`config.mk`:
```
export PLATFORM = asap7
export DESIGN_NAME = timer_channel_ctrl
export DESIGN_NICKNAME = d
export VERILOG_FILES = /design/src/rtl/timer_channel_ctrl.sv
export SDC_FILE = /design/constraint.sdc
export NUM_CORES = 1
export LEC_CHECK = 0
export ABC_AREA = 1
export ABC_CLOCK_PERIOD_IN_PS = 590
export BUFFER_PORTS_ARGS = -buffer_cell BUFx4_ASAP7_75t_R
export CAP_MARGIN = 20
export CORE_ASPECT_RATIO = 0.9
export CORE_UTILIZATION = 29
export CORNER = TC
export DETAILED_ROUTE_END_ITERATION = 10
export GPL_TIMING_DRIVEN = 0
export SLEW_MARGIN = 5
export SYNTH_ARGS = -nofsm -noshare
export SYNTH_HDL_FRONTEND = slang
export SYNTH_SLANG_ARGS = --single-unit
```
`constraint.sdc`:
```
# times in ps, capacitances in fF
create_clock -name clk -period 590 [get_ports clk]
set_clock_uncertainty 5 [all_clocks]
set_input_delay 29.5 -clock clk [delete_from_list [all_inputs] [get_ports clk]]
set_output_delay 29.5 -clock clk [all_outputs]
set_load 1 [all_outputs]
```
`src/rtl/timer_channel_ctrl.sv`:
```
// timer_channel_ctrl: run/stop/one-shot sequencing, counter clear, TMO output, status flags
// and interrupt requests for one timer channel. Define TIMER_ADTRIG_EN to add the adtrg output.
module timer_channel_ctrl #(
   parameter int unsigned BIT_WIDTH = 8,
   parameter logic        TMO_INIT  = 1'b0
) (
   input  logic                 clk,
   input  logic                 rst,
   input  logic                 count_tick,
   input  logic [BIT_WIDTH-1:0] tcnt,
   input  logic [BIT_WIDTH-1:0] tcora,
   input  logic [BIT_WIDTH-1:0] tcorb,
   input  logic [1:0]           cclr,
   input  logic [1:0]           os_a,
   input  logic [1:0]           os_b,
   input  logic                 oneshot,
   input  logic                 start,
   input  logic                 stop,
   input  logic                 tmri,
   input  logic [2:0]           flag_clr,
   input  logic [2:0]           ie,
   output logic                 count_en,
   output logic                 counter_clear,
   output logic                 tmo,
   output logic                 cmfa,
   output logic                 cmfb,
   output logic                 ovf,
   output logic                 cmia,
   output logic                 cmib,
   output logic                 ovi,
`ifdef TIMER_ADTRIG_EN
   output logic                 adtrg,
`endif
   output logic [1:0]           run_state
);

   typedef enum logic [1:0] {
      ST_STOP = 2'b00,
      ST_RUN  = 2'b01,
      ST_DONE = 2'b10
   } state_t;

   state_t r_state;
   logic   r_tmri_s1, r_tmri_s2, r_tmri_d;
   logic   r_tmo, r_cmfa, r_cmfb, r_ovf;

   logic   w_run, w_cma_ev, w_cmb_ev, w_ovf_ev, w_tmri_ev, w_done_tr, w_clr;
   logic   w_tgl, w_high, w_low, w_tmo_nxt;

   assign w_run     = (r_state == ST_RUN);
   assign w_cma_ev  = w_run & count_tick & (tcnt == tcora);
   assign w_cmb_ev  = w_run & count_tick & (tcnt == tcorb);
   assign w_tmri_ev = r_tmri_s2 & ~r_tmri_d;
   assign w_done_tr = w_run & oneshot & w_cma_ev & ~stop;

   always_comb begin
      w_clr = 1'b0;
      case (cclr)
         2'b01:   w_clr = w_cma_ev;
         2'b10:   w_clr = w_cmb_ev;
         2'b11:   w_clr = w_tmri_ev;
         default: w_clr = 1'b0;
      endcase
      if (w_done_tr) w_clr = 1'b1;
   end

   // A clear on the all-ones count is a wrap, not an overflow
   assign w_ovf_ev = w_run & count_tick & (tcnt == '1) & ~w_clr;

   always_comb begin
      w_tgl  = (w_cma_ev && os_a == 2'b11) || (w_cmb_ev && os_b == 2'b11);
      w_high = (w_cma_ev && os_a == 2'b10) || (w_cmb_ev && os_b == 2'b10);
      w_low  = (w_cma_ev && os_a == 2'b01) || (w_cmb_ev && os_b == 2'b01);
      w_tmo_nxt = r_tmo;
      if (w_tgl)       w_tmo_nxt = ~r_tmo;
      else if (w_high) w_tmo_nxt = 1'b1;
      else if (w_low)  w_tmo_nxt = 1'b0;
   end

   // Stop takes precedence over start in every state
   always_ff @(posedge clk) begin
      if (rst) begin
         r_state <= ST_STOP;
      end else begin
         case (r_state)
            ST_STOP: if (start && !stop) r_state <= ST_RUN;
            ST_RUN: begin
               if (stop)                       r_state <= ST_STOP;
               else if (oneshot && w_cma_ev)   r_state <= ST_DONE;
            end
            ST_DONE: begin
               if (stop)       r_state <= ST_STOP;
               else if (start) r_state <= ST_RUN;
            end
            default: r_state <= ST_STOP;
         endcase
      end
   end

   always_ff @(posedge clk) begin
      if (rst) begin
         r_tmri_s1 <= 1'b0;
         r_tmri_s2 <= 1'b0;
         r_tmri_d  <= 1'b0;
         r_tmo     <= TMO_INIT;
         r_cmfa    <= 1'b0;
         r_cmfb    <= 1'b0;
         r_ovf     <= 1'b0;
      end else begin
         r_tmri_s1 <= tmri;
         r_tmri_s2 <= r_tmri_s1;
         r_tmri_d  <= r_tmri_s2;
         r_tmo     <= w_tmo_nxt;
         r_cmfa    <= w_cma_ev | (r_cmfa & ~flag_clr[0]);
         r_cmfb    <= w_cmb_ev | (r_cmfb & ~flag_clr[1]);
         r_ovf     <= w_ovf_ev | (r_ovf  & ~flag_clr[2]);
      end
   end

`ifdef TIMER_ADTRIG_EN
   logic r_adtrg;
   always_ff @(posedge clk) begin
      if (rst) r_adtrg <= 1'b0;
      else     r_adtrg <= w_cma_ev;
   end
   assign adtrg = r_adtrg;
`endif

   assign count_en      = w_run;
   assign counter_clear = w_clr;
   assign tmo           = r_tmo;
   assign cmfa          = r_cmfa;
   assign cmfb          = r_cmfb;
   assign ovf           = r_ovf;
   assign cmia          = r_cmfa & ie[0];
   assign cmib          = r_cmfb & ie[1];
   assign ovi           = r_ovf  & ie[2];
   assign run_state     = r_state;

endmodule

```
; ---- Word level (Yosys, flattened, before mapping)
; Cells that the tools add are included.
[op_classes]
n_lt_le_gt_ge = 0
eq_ne = 17
n_mux = 11
n_div = 0
multipliers = 0
n_shift = 0
n_reduce_logical = 15
n_bitwise = 25
add_sub_neg = 0
[op_table]
columns = cell, count
row1 = equality test 8 bit, 2
row2 = AND 1 bit, 15
row3 = equality test 2 bit (second input constant), 7
row4 = two-way mux 2 bit, 5
row5 = equality test 2 x 1 -> 1 bit (second input constant), 4
row6 = equality test 8 bit (second input constant), 1
row7 = logical AND 1 bit, 8
row8 = NOT 1 bit, 7
row9 = one-hot mux 2 bit (3 select lines), 1
row10 = two-way mux 1 bit, 4
row11 = logical OR 1 bit, 3
row12 = != test 3 x 2 -> 1 bit (second input constant), 1
row13 = != test 3 bit (second input constant), 1
row14 = OR 1 bit, 3
row15 = one-hot mux 1 bit (3 select lines), 1
row16 = AND reduction 3 bit, 1
row17 = nonzero test 3 bit, 1
row18 = zero test 2 bit, 1
row19 = != test 2 bit (second input constant), 1
row20 = zero test 1 bit, 1
[word_totals]
regBits = 9
input_bits = 43
mem_bits_ro = 0
mem_bits_rw = 0
latchBits = 0
memories = 0

; ---- Depth between registers and ports, before layout
; Gate-level depths: netlist of the first run.
[logic_depth]
ltp_word = 9
ltp_mapped = 9
depth_no_buf = 9

; ---- Least setup slack after synthesis of the first run
; No wires, ideal clock.
[synth_path]
path_kind = reg2reg
startpoint = register r_state[0] (netlist: run_state[0])
endpoint = register r_tmo (netlist: tmo)
setup_ps = 20.6
arrival_time_ps = 204.9
stages_incl_launch_ff = 9
period_less_slack_ps = 230.5
setup_slack_ps = 359.5
cell_sequence = DFFHQNx1 > INVx5 > NAND3x2 > NOR3x1 > NAND3x2 > NOR2x1 > NOR2x2 > NAND3x1 > AOI21x1
[synth_between]
elab_chain_len = 7
elab_cells_between_ends = 16
cone_classes = eq/ne (1) / mux (2) / bitwise (3) / reduce/logical (10)
[synth_rtl]
columns = item, line
row1 = from (decl), 43  ; state_t r_state;
row2 = from (signal assigned), 83  ; r_state <= ST_STOP;
row3 = from (signal assigned), 86  ; ST_STOP: if (start && !stop) r_state <= ST_RUN;
row4 = from (signal assigned), 88  ; if (stop) r_state <= ST_STOP;
row5 = equality test 2 x 1 -> 1 bit (*), 50  ; assign w_run = (r_state == ST_RUN);
row6 = AND 1 bit (*), "51, 52"
row7 = "AND 1 bit, on equally long branches", "51, 52"
row8 = logical AND 1 bit, 72  ; w_high = (w_cma_ev && os_a == 2'b10) || (w_cmb_ev && os_b == 2'b10);
row9 = logical OR 1 bit, 72
row10 = two-way mux 1 bit, 76  ; else if (w_high) w_tmo_nxt = 1'b1;
row11 = two-way mux 1 bit, 75  ; if (w_tgl) w_tmo_nxt = ~r_tmo;
row12 = to (signal assigned), 113  ; r_tmo <= w_tmo_nxt;
row13 = to (decl), 45  ; logic r_tmo, r_cmfa, r_cmfb, r_ovf;
; Mark *: on every way between the ends. The rest lies on a longest branch, timed or not.
; A chain may end at the register's enable or synchronous reset.

; ---- Worst setup path in the final report of the first run
[layout_path]
startpoint = register r_state[0] (netlist: run_state[0])
endpoint = output counter_clear
[layout_between]
elab_chain_len = 6
elab_cells_between_ends = 9
cone_classes = eq/ne (1) / mux (2) / bitwise (6)
[layout_rtl]
columns = item, line
row1 = equality test 2 x 1 -> 1 bit (*), 50
row2 = AND 1 bit, "51, 52"
row3 = AND 1 bit, 51  ; assign w_cma_ev = w_run & count_tick & (tcnt == tcora);
row4 = AND 1 bit (2 in a row), 54  ; assign w_done_tr = w_run & oneshot & w_cma_ev & ~stop;
row5 = two-way mux 1 bit (*), 64  ; if (w_done_tr) w_clr = 1'b1;
row6 = to (decl), 23  ; output logic counter_clear,
; Marks and branches as above.

==> run_results.csv, run 1 <==
group,metric,value,unit
status,status,"completed",
routing,wl_per_cell,1.32,um
routing,viasPerCell,4.87,
cts,ctsLongestPathBuffers,2,
cts,path_clk_slew,19,ps
cts,root_buffer,"BUFx2",
finish,final_nets,217,
synthesis,yosysTopAreaCellShare,17.6,%
pwr,p_comb_share,43.3,%
floorplanning,io_pins,54,
critical_path,required,556,ps
routing,drt_iter0_drc,5,
timing,setup_tns,0,ps
synthesis,ys_ff_latch,9,
timing,post-route-min-period,295,ps
critical_path,arrival,260,ps
cts,insertion_delay,39,ps
finish,syn_to_final_growth,47.4,%
synthesis,netlist_instances,116,
synthesis,synth_area_leaders,"DFFHQNx1 18%, XNOR2x1 11%, NOR2x1 7.0%, NAND2x1 5.9%, NAND3x2 5.9%",
synthesis,seq_area_frac_synth,17.6,%
critical_path,critical_path.max_fanout,4,
cts,cts_tree,"done",
cts,cts_resized,0,
synthesis,yosys.cell_types.count,30,
global_route,grt_max_degree,9,
global_route,grt_pass1_wl,492,um
synthesis,synth_area_per_cell,0.129,um^2
global_route,grt_usage,4.54,%
floorplanning,die-width,9.56,um
critical_path,setup.worst_path.end_class,"output port",
cts,cts_sinks,9,
critical_path,critPathKind,"flop to output port",
pwr,net-switching-power,18.0,uW
place,place.gp.congestion,0.516,
pwr,ir_drop,0.677,mV
timing,tightest_slew,52.2,ps
floorplanning,placementRows,24,
floorplanning,die_y,8.80,um
timing,hold_viol_final,0,
floorplanning,initial_core_util,30.7,%
routing,antenna_left,0,
pwr,p_int,39.0,uW
floorplanning,core,48.6,um^2
timing,relSlewSlack,83.7,%
global_route,grt-ovfl-total,0,
finish,fin_util,45.2,%
pwr,sw_frac_of_total,31.6,%
timing,holdWs,12.6,ps
synthesis,synth_area,14.9,um^2
timing,finalCritPeriodShare,49.9,%
cts,cts_setup_buffers,0,
timing,max_clock_freq,3400,MHz
routing,routed_wl,292,um
floorplanning,dieArea,84.1,um^2
place,place_area,21.6,um^2
pwr,total_power,57.0,uW
cts,cts_buffers,3,
cts,cts_max_level,1,
run,drv_cap,0,
pwr,power_frac_seq,33.7,%
global_route,grt_pass1_vias,1251,
synthesis,synth.largest_area_cell,"DFFHQNx1",
finish,drive_above_1_share,50.9,%
pwr,p_leak,19.4,nW
finish,design_area,22.0,um^2
hold_path,hold_class,"input port to flop",
pwr,clockPowerShare,23.0,%
pwr,power_density,2590,mW/mm^2
place,place_hpwl,282,um
routing,drc,0,
routing,detail_route.first_pass.iterations,2,
synthesis,syn_nets,159,
critical_path,start_kind,"flop",
timing,setup_viol,0,
place,io_buffers,52,
synthesis,yosys_warnings,1,
finish,antenna_cells,0,
routing,vias,1077,
finish,fillCellCount,242,
timing,rsz0062_at_grt,"false",
timing,finalMaxSlewViolations,0,
==> repair_timing <==
action	CTS	global route
hold endpoints to repair	6	0
endpoints found under the setup margin	0	0
hold buffers	1	0
==> kinds of logic after synthesis <==
kind of cell / Yosys count / share of synthesized area [%]
AO/OA/AOI/OAI: 12 / 9.09
XOR/XNOR: 19 / 21.6
buffers and inverters: 22 / 7.72
flip-flops: 9 / 17.6
AND/OR/NAND/NOR: 54 / 44.0
==> metrics by stage <==
stage | setup slack, ps | std cells
6_report | 295 | 221
5_1_grt | 282 | 221
4_1_cts | 292 | 221
3_5_place_dp | 339 | 216
3_3_place_gp | 338 | 216
2_1_floorplan | 360 | 116
==> layout make-up <==
type                    instances  area, um^2  area share (%)
clock buffers                   4       0.292            1.33
well taps                      48        1.40            6.37
multi-input cells              85        11.1            50.7
flip-flops and latches          9        2.62            11.9
inverters                      21        1.01            4.58
repair buffers                 53        5.38            24.5
plain buffers                   1       0.146           0.663
==> power by group through the flow <==
stage / combinational (mW) / clock, mW / sequential [mW]
floorplan: 0.0138 / 0 / 0.0198
global placement: 0.0246 / 0 / 0.0199
detailed placement: 0.0248 / 0 / 0.0199
CTS: 0.0249 / 0.0133 / 0.0192
global route: 0.0257 / 0.0138 / 0.0192
finish: 0.0247 / 0.0131 / 0.0192
==> routing by layer <==
layer,part of all wire (%),global-route usage (%),wire (um)
M6,0,0,0
M2,33,7.98,95
M5,14,3.28,40
M4,8.2,2.00,24
M3,45,9.01,131
M7,0,0,0
==> final timing paths <==
path	startpoint	endpoint	slack, ps	cells past startpoint
max	run_state[0]	counter_clear	295	8
max reg2reg	run_state[0]	run_state[1]	354	8
min	rst	cmfb	13	3
min reg2reg	r_tmri_s1	r_tmri_s2	44	1
==> registers in the layout (all words and copies together), names as in the netlist <==
signal and cells:
tmo 1, cmfb 1, r_tmri_d 1, r_tmri_s2 1, run_state 2, r_tmri_s1 1, ovf 1, cmfa 1
==> Yosys cell counts (all sizes together) <==
library cell / instances
AND3: 2
DFFHQN: 9
AND2: 5
NOR2: 16
AO21: 2
AND4: 3
NOR3: 5
XOR2: 7
NAND3: 8
OR3: 1
BUF: 1
INV: 21
OR4: 1
XNOR2: 12
AO221: 1
AOI21: 5
OA21: 2
NAND2: 11
OR2: 2
OAI21: 2
==> layout by cell type (no fill, tap or decap) <==
master,count
AND2x2,5
AND3x1,2
AND4x1,2
AND4x2,1
AO21x1,1
AO21x2,1
AO221x1,1
AOI21x1,5
BUFx2,5
BUFx4,52
BUFx6f,1
DFFHQNx1,9
INVx1,18
INVx2,2
INVx5,1
NAND2x1,10
NAND2x2,1
NAND3x1,5
NAND3x2,3
NOR2x1,12
NOR2x2,4
NOR3x1,4
NOR3x2,1
OA21x2,2
OAI21x1,2
OR2x2,2
OR3x1,1
OR4x1,1
XNOR2x1,9
XNOR2x2,3
XOR2x1,3
XOR2x2,4
==> critical path, stage by stage, from the launching register on <==
cell and delay [ps]:
DFFHQNx1 70, INVx5 15, NAND3x2 19, INVx1 23, NAND3x1 24, OAI21x1 13
NOR2x1 18, NAND2x1 11, BUFx4 27
Note: power is estimated with default switching activity, not from simulation.
==> inputs of run 2 (changes only) <==
--- a/config.mk
+++ b/config.mk
@@ -5,8 +5,8 @@
 export SDC_FILE = /design/constraint.sdc
 export NUM_CORES = 1
 export LEC_CHECK = 0
-export ABC_AREA = 1
-export ABC_CLOCK_PERIOD_IN_PS = 590
+export ABC_AREA = 0
+export ABC_CLOCK_PERIOD_IN_PS = 260
 export BUFFER_PORTS_ARGS = -buffer_cell BUFx4_ASAP7_75t_R
 export CAP_MARGIN = 20
 export CORE_ASPECT_RATIO = 0.9
==> constraint.sdc (replaced) <==
# times in ps, capacitances in fF
create_clock -name clk -period 260 [get_ports clk]
set_clock_uncertainty 5 [all_clocks]
set_input_delay 13 -clock clk [delete_from_list [all_inputs] [get_ports clk]]
set_output_delay 13 -clock clk [all_outputs]
set_load 1 [all_outputs]
==> run_results.csv, run 2 <==
group,metric,value,unit
synthesis,async_reset_ff_share,0,%
global_route,grt_max_degree,7,
global_route,grt_pass1_wl,463,um
status,violations,"setup timing",
cts,cts_tree,"done",
critical_path,r2r_start,"run_state[0]",
routing,drt_iter0_drc,8,
finish,antenna_cells,0,
finish,final_common_cell,"BUFx4",
synthesis,synth.largest_area_cell,"DFFHQNx1",
hold_path,hold_class,"input port to flop",
critical_path,r2r_end,"tmo",
finish,syn_to_final_growth,66.8,%
synthesis,yosys-top-cells-count,"12 x INVx1, 9 x DFFHQNx1, 9 x XNOR2x2, 7 x AND2x2, 7 x XNOR2x1",
finish,final_nets,197,
timing,finalMaxSlewViolations,0,
global_route,grt-ovfl-total,0,
timing,holdWs,4.17,ps
synthesis,synth_area_per_cell,0.129,um^2
floorplanning,placementRows,21,
timing,max_clock_freq,3610,MHz
cts,cts_max_level,1,
place,place_hpwl,249,um
timing,post-route-min-period,277,ps
routing,wl_m4,26,um
cts,path_clk_slew,18,ps
synthesis,ys_ff_latch,9,
timing,rsz0062_at_grt,"true",
routing,wl_m3,119,um
routing,vias,1016,
synthesis,seq_area_frac_synth,23.1,%
floorplanning,core,37.0,um^2
floorplanning,dieArea,68.2,um^2
critical_path,rrSetupSlack,29,ps
place,io_buffers,52,
synthesis,synth_area_leaders,"DFFHQNx1 23%, XNOR2x2 13%, XNOR2x1 11%, AND2x2 5.4%, AND4x2 5.1%",
pwr,power_density,5990,mW/mm^2
cts,cts_sinks,9,
cts,root_buffer,"BUFx2",
critical_path,start_kind,"flop",
global_route,grt_usage,5.40,%
run,drv_cap,0,
place,placed_cells,182,
floorplanning,die-width,8.59,um
critical_path,worstSetupEndpoint,"counter_clear",
pwr,p_leak,18.2,nW
synthesis,syn_nets,131,
global_route,grt_pass1_vias,1140,
routing,wl_per_cell,1.42,um
synthesis,synthXorXnorAreaFrac,23.5,%
critical_path,setup.worst_path.end_class,"output port",
synthesis,netlist_instances,88,
finish,layout_common_cells,"51 x BUFx4, 12 x INVx1, 10 x BUFx2, 9 x XNOR2x2, 9 x DFFHQNx1",
floorplanning,die_y,7.93,um
synthesis,yosys.cell_types.count,24,
timing,worst_slack,-16.9,ps
timing,finalCritPeriodShare,107,%
critical_path,critical_path.max_fanout,5,
synthesis,synth_area,11.3,um^2
synthesis,yosys_warnings,1,
critical_path,arrival,259,ps
critical_path,critPathKind,"flop to output port",
place,place.gp.congestion,0.480,
finish,largest_reg_flops,2,
synthesis,yosysTopAreaCellShare,23.1,%
routing,detail_route.first_pass.iterations,3,
timing,tightest_slew,43.7,ps
cts,insertion_delay,39,ps
synthesis,yosys.area_share.simple,35.0,%
critical_path,reg2reg_depth,6,
synthesis,synth_comb_area_leader,"simple AND/OR/NAND/NOR gates",
routing,drc,0,
pwr,ir_drop,2.16,mV
synthesis,synth_fa_ha_area_share,0,%
cts,cts_buffers,3,
synthesis,synth-compound-area-share,12.6,%
synthesis,synth_flop_cell,"DFFHQNx1",
critical_path,cp-startpoint,"run_state[0]",
routing,antenna_left,0,
status,status,"complete, but fails checks",
timing,relSlewSlack,86.3,%
floorplanning,initial_core_util,30.6,%
timing,setup_viol,1,
timing,hold_viol_final,0,
pwr,total_power,113,uW
critical_path,required,242,ps
floorplanning,io_pins,54,
finish,drive_above_1_share,63.4,%
cts,ctsLongestPathBuffers,2,
routing,drt-m2-wl,104,um
finish,layoutNonFillerInstCount,195,
synthesis,yosysMostFrequentCell,"INVx1",
routing,routed_wl,277,um
routing,viasPerCell,5.21,
## run 2: cell families after synthesis
family	after synthesis
buffers and inverters	14
DFF	9
and+or+nand+nor	39
AOI/OAI and AO/OA	10
xor gates and xnor gates	16
## run 2: repair_timing
action,CTS,global route
hold buffers,5,0
setup endpoints to repair,1,1
endpoints found under the hold margin,6,0
gates resized for setup,2,0
pin swaps,3,3
setup buffers,2,2
## run 2: critical path, stage by stage, from the launching register on
cell and delay, ps:
DFFHQNx1 58, INVx2 18, AND4x2 44, AND4x2 37
OA21x2 23, AO221x2 23, BUFx6f 16
## run 2: power breakdown
group          leakage [nW]  total (mW)  switching (mW)  internal (mW)
clock                 0.273      0.0298          0.0142         0.0155
combinational          16.0      0.0415          0.0139         0.0275
sequential             1.99      0.0422        0.000439         0.0417
## run 2: final cells by class
| class | count | area [um^2] |
|---|---|---|
| fill | 207 | 18.1 |
| multi-input combinational | 65 | 8.06 |
| timing repair buffer | 61 | 6.07 |
| sequential | 9 | 2.62 |
| tap | 42 | 1.22 |
| inverter | 13 | 0.583 |
| clock buffer | 4 | 0.292 |
| buffer | 1 | 0.0729 |
## run 2: per-layer routing
metal	up-vias	GRT usage, %	share of wire, %
M1	435	-	-
M4	28	2.73	9.4
M3	71	10.9	43
M7	-	0	0
M5	0	2.89	9.4
M2	482	10.0	38
M6	0	0	0
## run 2: how the worst min path moves through the flow
| stage | startpoint | endpoint | depth (start not counted) |
|---|---|---|---|
| 2_1_floorplan | stop | run_state[0] | 1 |
| 3_3_place_gp | stop | run_state[0] | 2 |
| 3_5_place_dp | stop | run_state[0] | 2 |
| 4_1_cts | flag_clr[1] | cmfb | 3 |
| 5_1_grt | flag_clr[1] | cmfb | 3 |
| 6_report | rst | r_tmri_d | 3 |
## run 2: through the flow
| stage | setup TNS, ps | utilization (%) | setup WS (ps) | instance area [um^2] |
|---|---|---|---|---|
| 3_3_place_gp | 0 | 48.2 | 6.60 | 17.9 |
| 4_1_cts | -21.0 | 50.6 | -21.0 | 18.7 |
| 3_5_place_dp | 0 | 48.2 | 5.58 | 17.9 |
| 2_1_floorplan | 0 | - | 35.8 | 11.3 |
| 6_report | -16.9 | 51.1 | -16.9 | 18.9 |
| 5_1_grt | -26.8 | 51.1 | -26.8 | 18.9 |
==> inputs of run 3 (changes only) <==
--- a/config.mk
+++ b/config.mk
@@ -10,10 +10,11 @@
 export BUFFER_PORTS_ARGS = -buffer_cell BUFx4_ASAP7_75t_R
 export CAP_MARGIN = 20
 export CORE_ASPECT_RATIO = 0.9
-export CORE_UTILIZATION = 29
+export CORE_UTILIZATION = 36
 export CORNER = TC
 export DETAILED_ROUTE_END_ITERATION = 10
 export GPL_TIMING_DRIVEN = 0
+export PLACE_DENSITY = 0.71
 export SLEW_MARGIN = 5
 export SYNTH_ARGS = -nofsm -noshare
 export SYNTH_HDL_FRONTEND = slang
==> run_results.csv, run 3 (same netlist as run 2, synthesis figures left out) <==
group,metric,value,unit
finish,antenna_cells,0,
critical_path,r2r_end,"tmo",
timing,hold_viol_final,0,
floorplanning,core,30.2,um^2
timing,relSlewSlack,88.5,%
global_route,grt_usage,6.57,%
floorplanning,io_pins,54,
critical_path,path_cells,"INVx2 -> AND4x2 -> BUFx3 -> AND3x1 -> AO221x2 -> BUFx6f",
routing,antenna_left,0,
timing,rsz0062_at_grt,"true",
cts,cts_max_level,1,
timing,finalMaxSlewViolations,0,
routing,viasPerCell,5.35,
critical_path,slowest_stage,"DFFHQNx1",
critical_path,arrival,249,ps
finish,final_nets,200,
finish,layout_common_cells,"51 x BUFx4, 12 x INVx1, 10 x BUFx2, 9 x XNOR2x2, 9 x DFFHQNx1",
cts,cts_buffers,3,
timing,max_clock_freq,3740,MHz
pwr,p_leak,18.8,nW
hold_path,min_from,"rst",
run,drv_cap,0,
pwr,total_power,114,uW
routing,drt_iter0_drc,8,
global_route,grt_max_degree,7,
critical_path,rrSetupSlack,22,ps
cts,insertion_delay,38,ps
floorplanning,dieArea,58.0,um^2
place,place.gp.congestion,0.462,
pwr,ir_drop,5.06,mV
critical_path,reg2reg_depth,7,
global_route,grt_pass1_wl,471,um
routing,routed_wl,279,um
cts,path_clk_slew,18,ps
status,violations,"setup timing",
critical_path,setup.worst_path.end_class,"output port",
place,io_buffers,52,
hold_path,min_to,"tmo",
finish,fillCellCount,161,
timing,setup_tns,-7.11,ps
status,status,"complete, but fails checks",
timing,holdWs,4.03,ps
floorplanning,initial_core_util,37.6,%
place,place_hpwl,250,um
floorplanning,die-width,7.92,um
cts,cts_tree,"done",
finish,fin_util,63.2,%
pwr,power_density,5980,mW/mm^2
cts,ctsLongestPathBuffers,2,
critical_path,critPathKind,"flop to output port",
finish,largest_reg_flops,2,
finish,drive_above_1_share,64.1,%
floorplanning,placementRows,19,
critical_path,r2r_start,"run_state[0]",
critical_path,required,242,ps
timing,setup_viol,1,
timing,tightest_slew,36.9,ps
hold_path,worstHoldPathCells,3,
critical_path,start_kind,"flop",
timing,finalCritPeriodShare,103,%
global_route,grt_pass1_vias,1170,
hold_path,hold_class,"input port to flop",
critical_path,critical_path.max_fanout,3,
finish,syn_to_final_growth,68.1,%
cts,root_buffer,"BUFx2",
routing,detail_route.first_pass.iterations,2,
timing,post-route-min-period,267,ps
finish,final_common_cell,"BUFx4",
global_route,grt-ovfl-total,0,
floorplanning,die_y,7.32,um
critical_path,max_stage_delay,58,ps
cts,cts_sinks,9,
routing,vias,1038,
timing,worst_slack,-7.11,ps
routing,drc,0,
routing,wl_per_cell,1.44,um
[run 3: final cells by class]
type / instances / area, um^2 / share of cell area, %
multi-input combinational: 65 / 8.06 / 42.3
timing repair buffer: 64 / 6.33 / 33.2
sequential: 9 / 2.62 / 13.8
tap: 38 / 1.11 / 5.81
inverter: 13 / 0.583 / 3.06
clock buffer: 4 / 0.292 / 1.53
buffer: 1 / 0.0729 / 0.382
[run 3: how the worst max path moves through the flow]
stage	from	end	slack, ps	depth (start not counted)
2_1_floorplan	run_state[0]	counter_clear	36	5
3_3_place_gp	run_state[0]	counter_clear	7	6
3_5_place_dp	run_state[0]	counter_clear	5	6
4_1_cts	run_state[0]	counter_clear	-9	6
5_1_grt	run_state[0]	counter_clear	-16	6
6_report	run_state[0]	counter_clear	-7	6
[run 3: worst max-delay path: cells and delay by family (launching register included)]
family          cells  cell delay (ps)
flops               1               58
buf+inv             3               52
simple gates        2               69
compound gates      1               31
[run 3: per-layer routing]
layer	routed length [um]	up-vias	track usage, %
M1	-	436	-
M2	97	503	12.2
M3	115	69	12.3
M4	30	30	3.42
M5	36	0	4.75
M6	0	0	0
M7	0	-	0
[run 3: power by group]
part	leakage (nW)	total, mW	switching [mW]	internal [mW]
combinational	16.5	0.0422	0.0142	0.0279
clock	0.273	0.0298	0.0142	0.0155
sequential	1.99	0.0421	0.000430	0.0417
total	18.8	0.114	0.0289	0.0852
[run 3: what timing repair did]
item / in CTS / in global routing
hold endpoints to repair: 6 / 0
gates resized for setup: 2 / 0
pin swaps: 4 / 3
hold buffers: 5 / 0
endpoints found under the setup margin: 1 / 1
setup buffers: 6 / 1
[run 3: through the flow]
step / instance area, um^2 / std cells / worst slack [ps]
2_1_floorplan: 11.3 / 88 / 35.8
3_3_place_gp: 17.8 / 178 / 6.55
3_5_place_dp: 17.8 / 178 / 4.90
4_1_cts: 19.0 / 193 / -9.19
5_1_grt: 19.1 / 194 / -16.3
6_report: 19.1 / 194 / -7.11
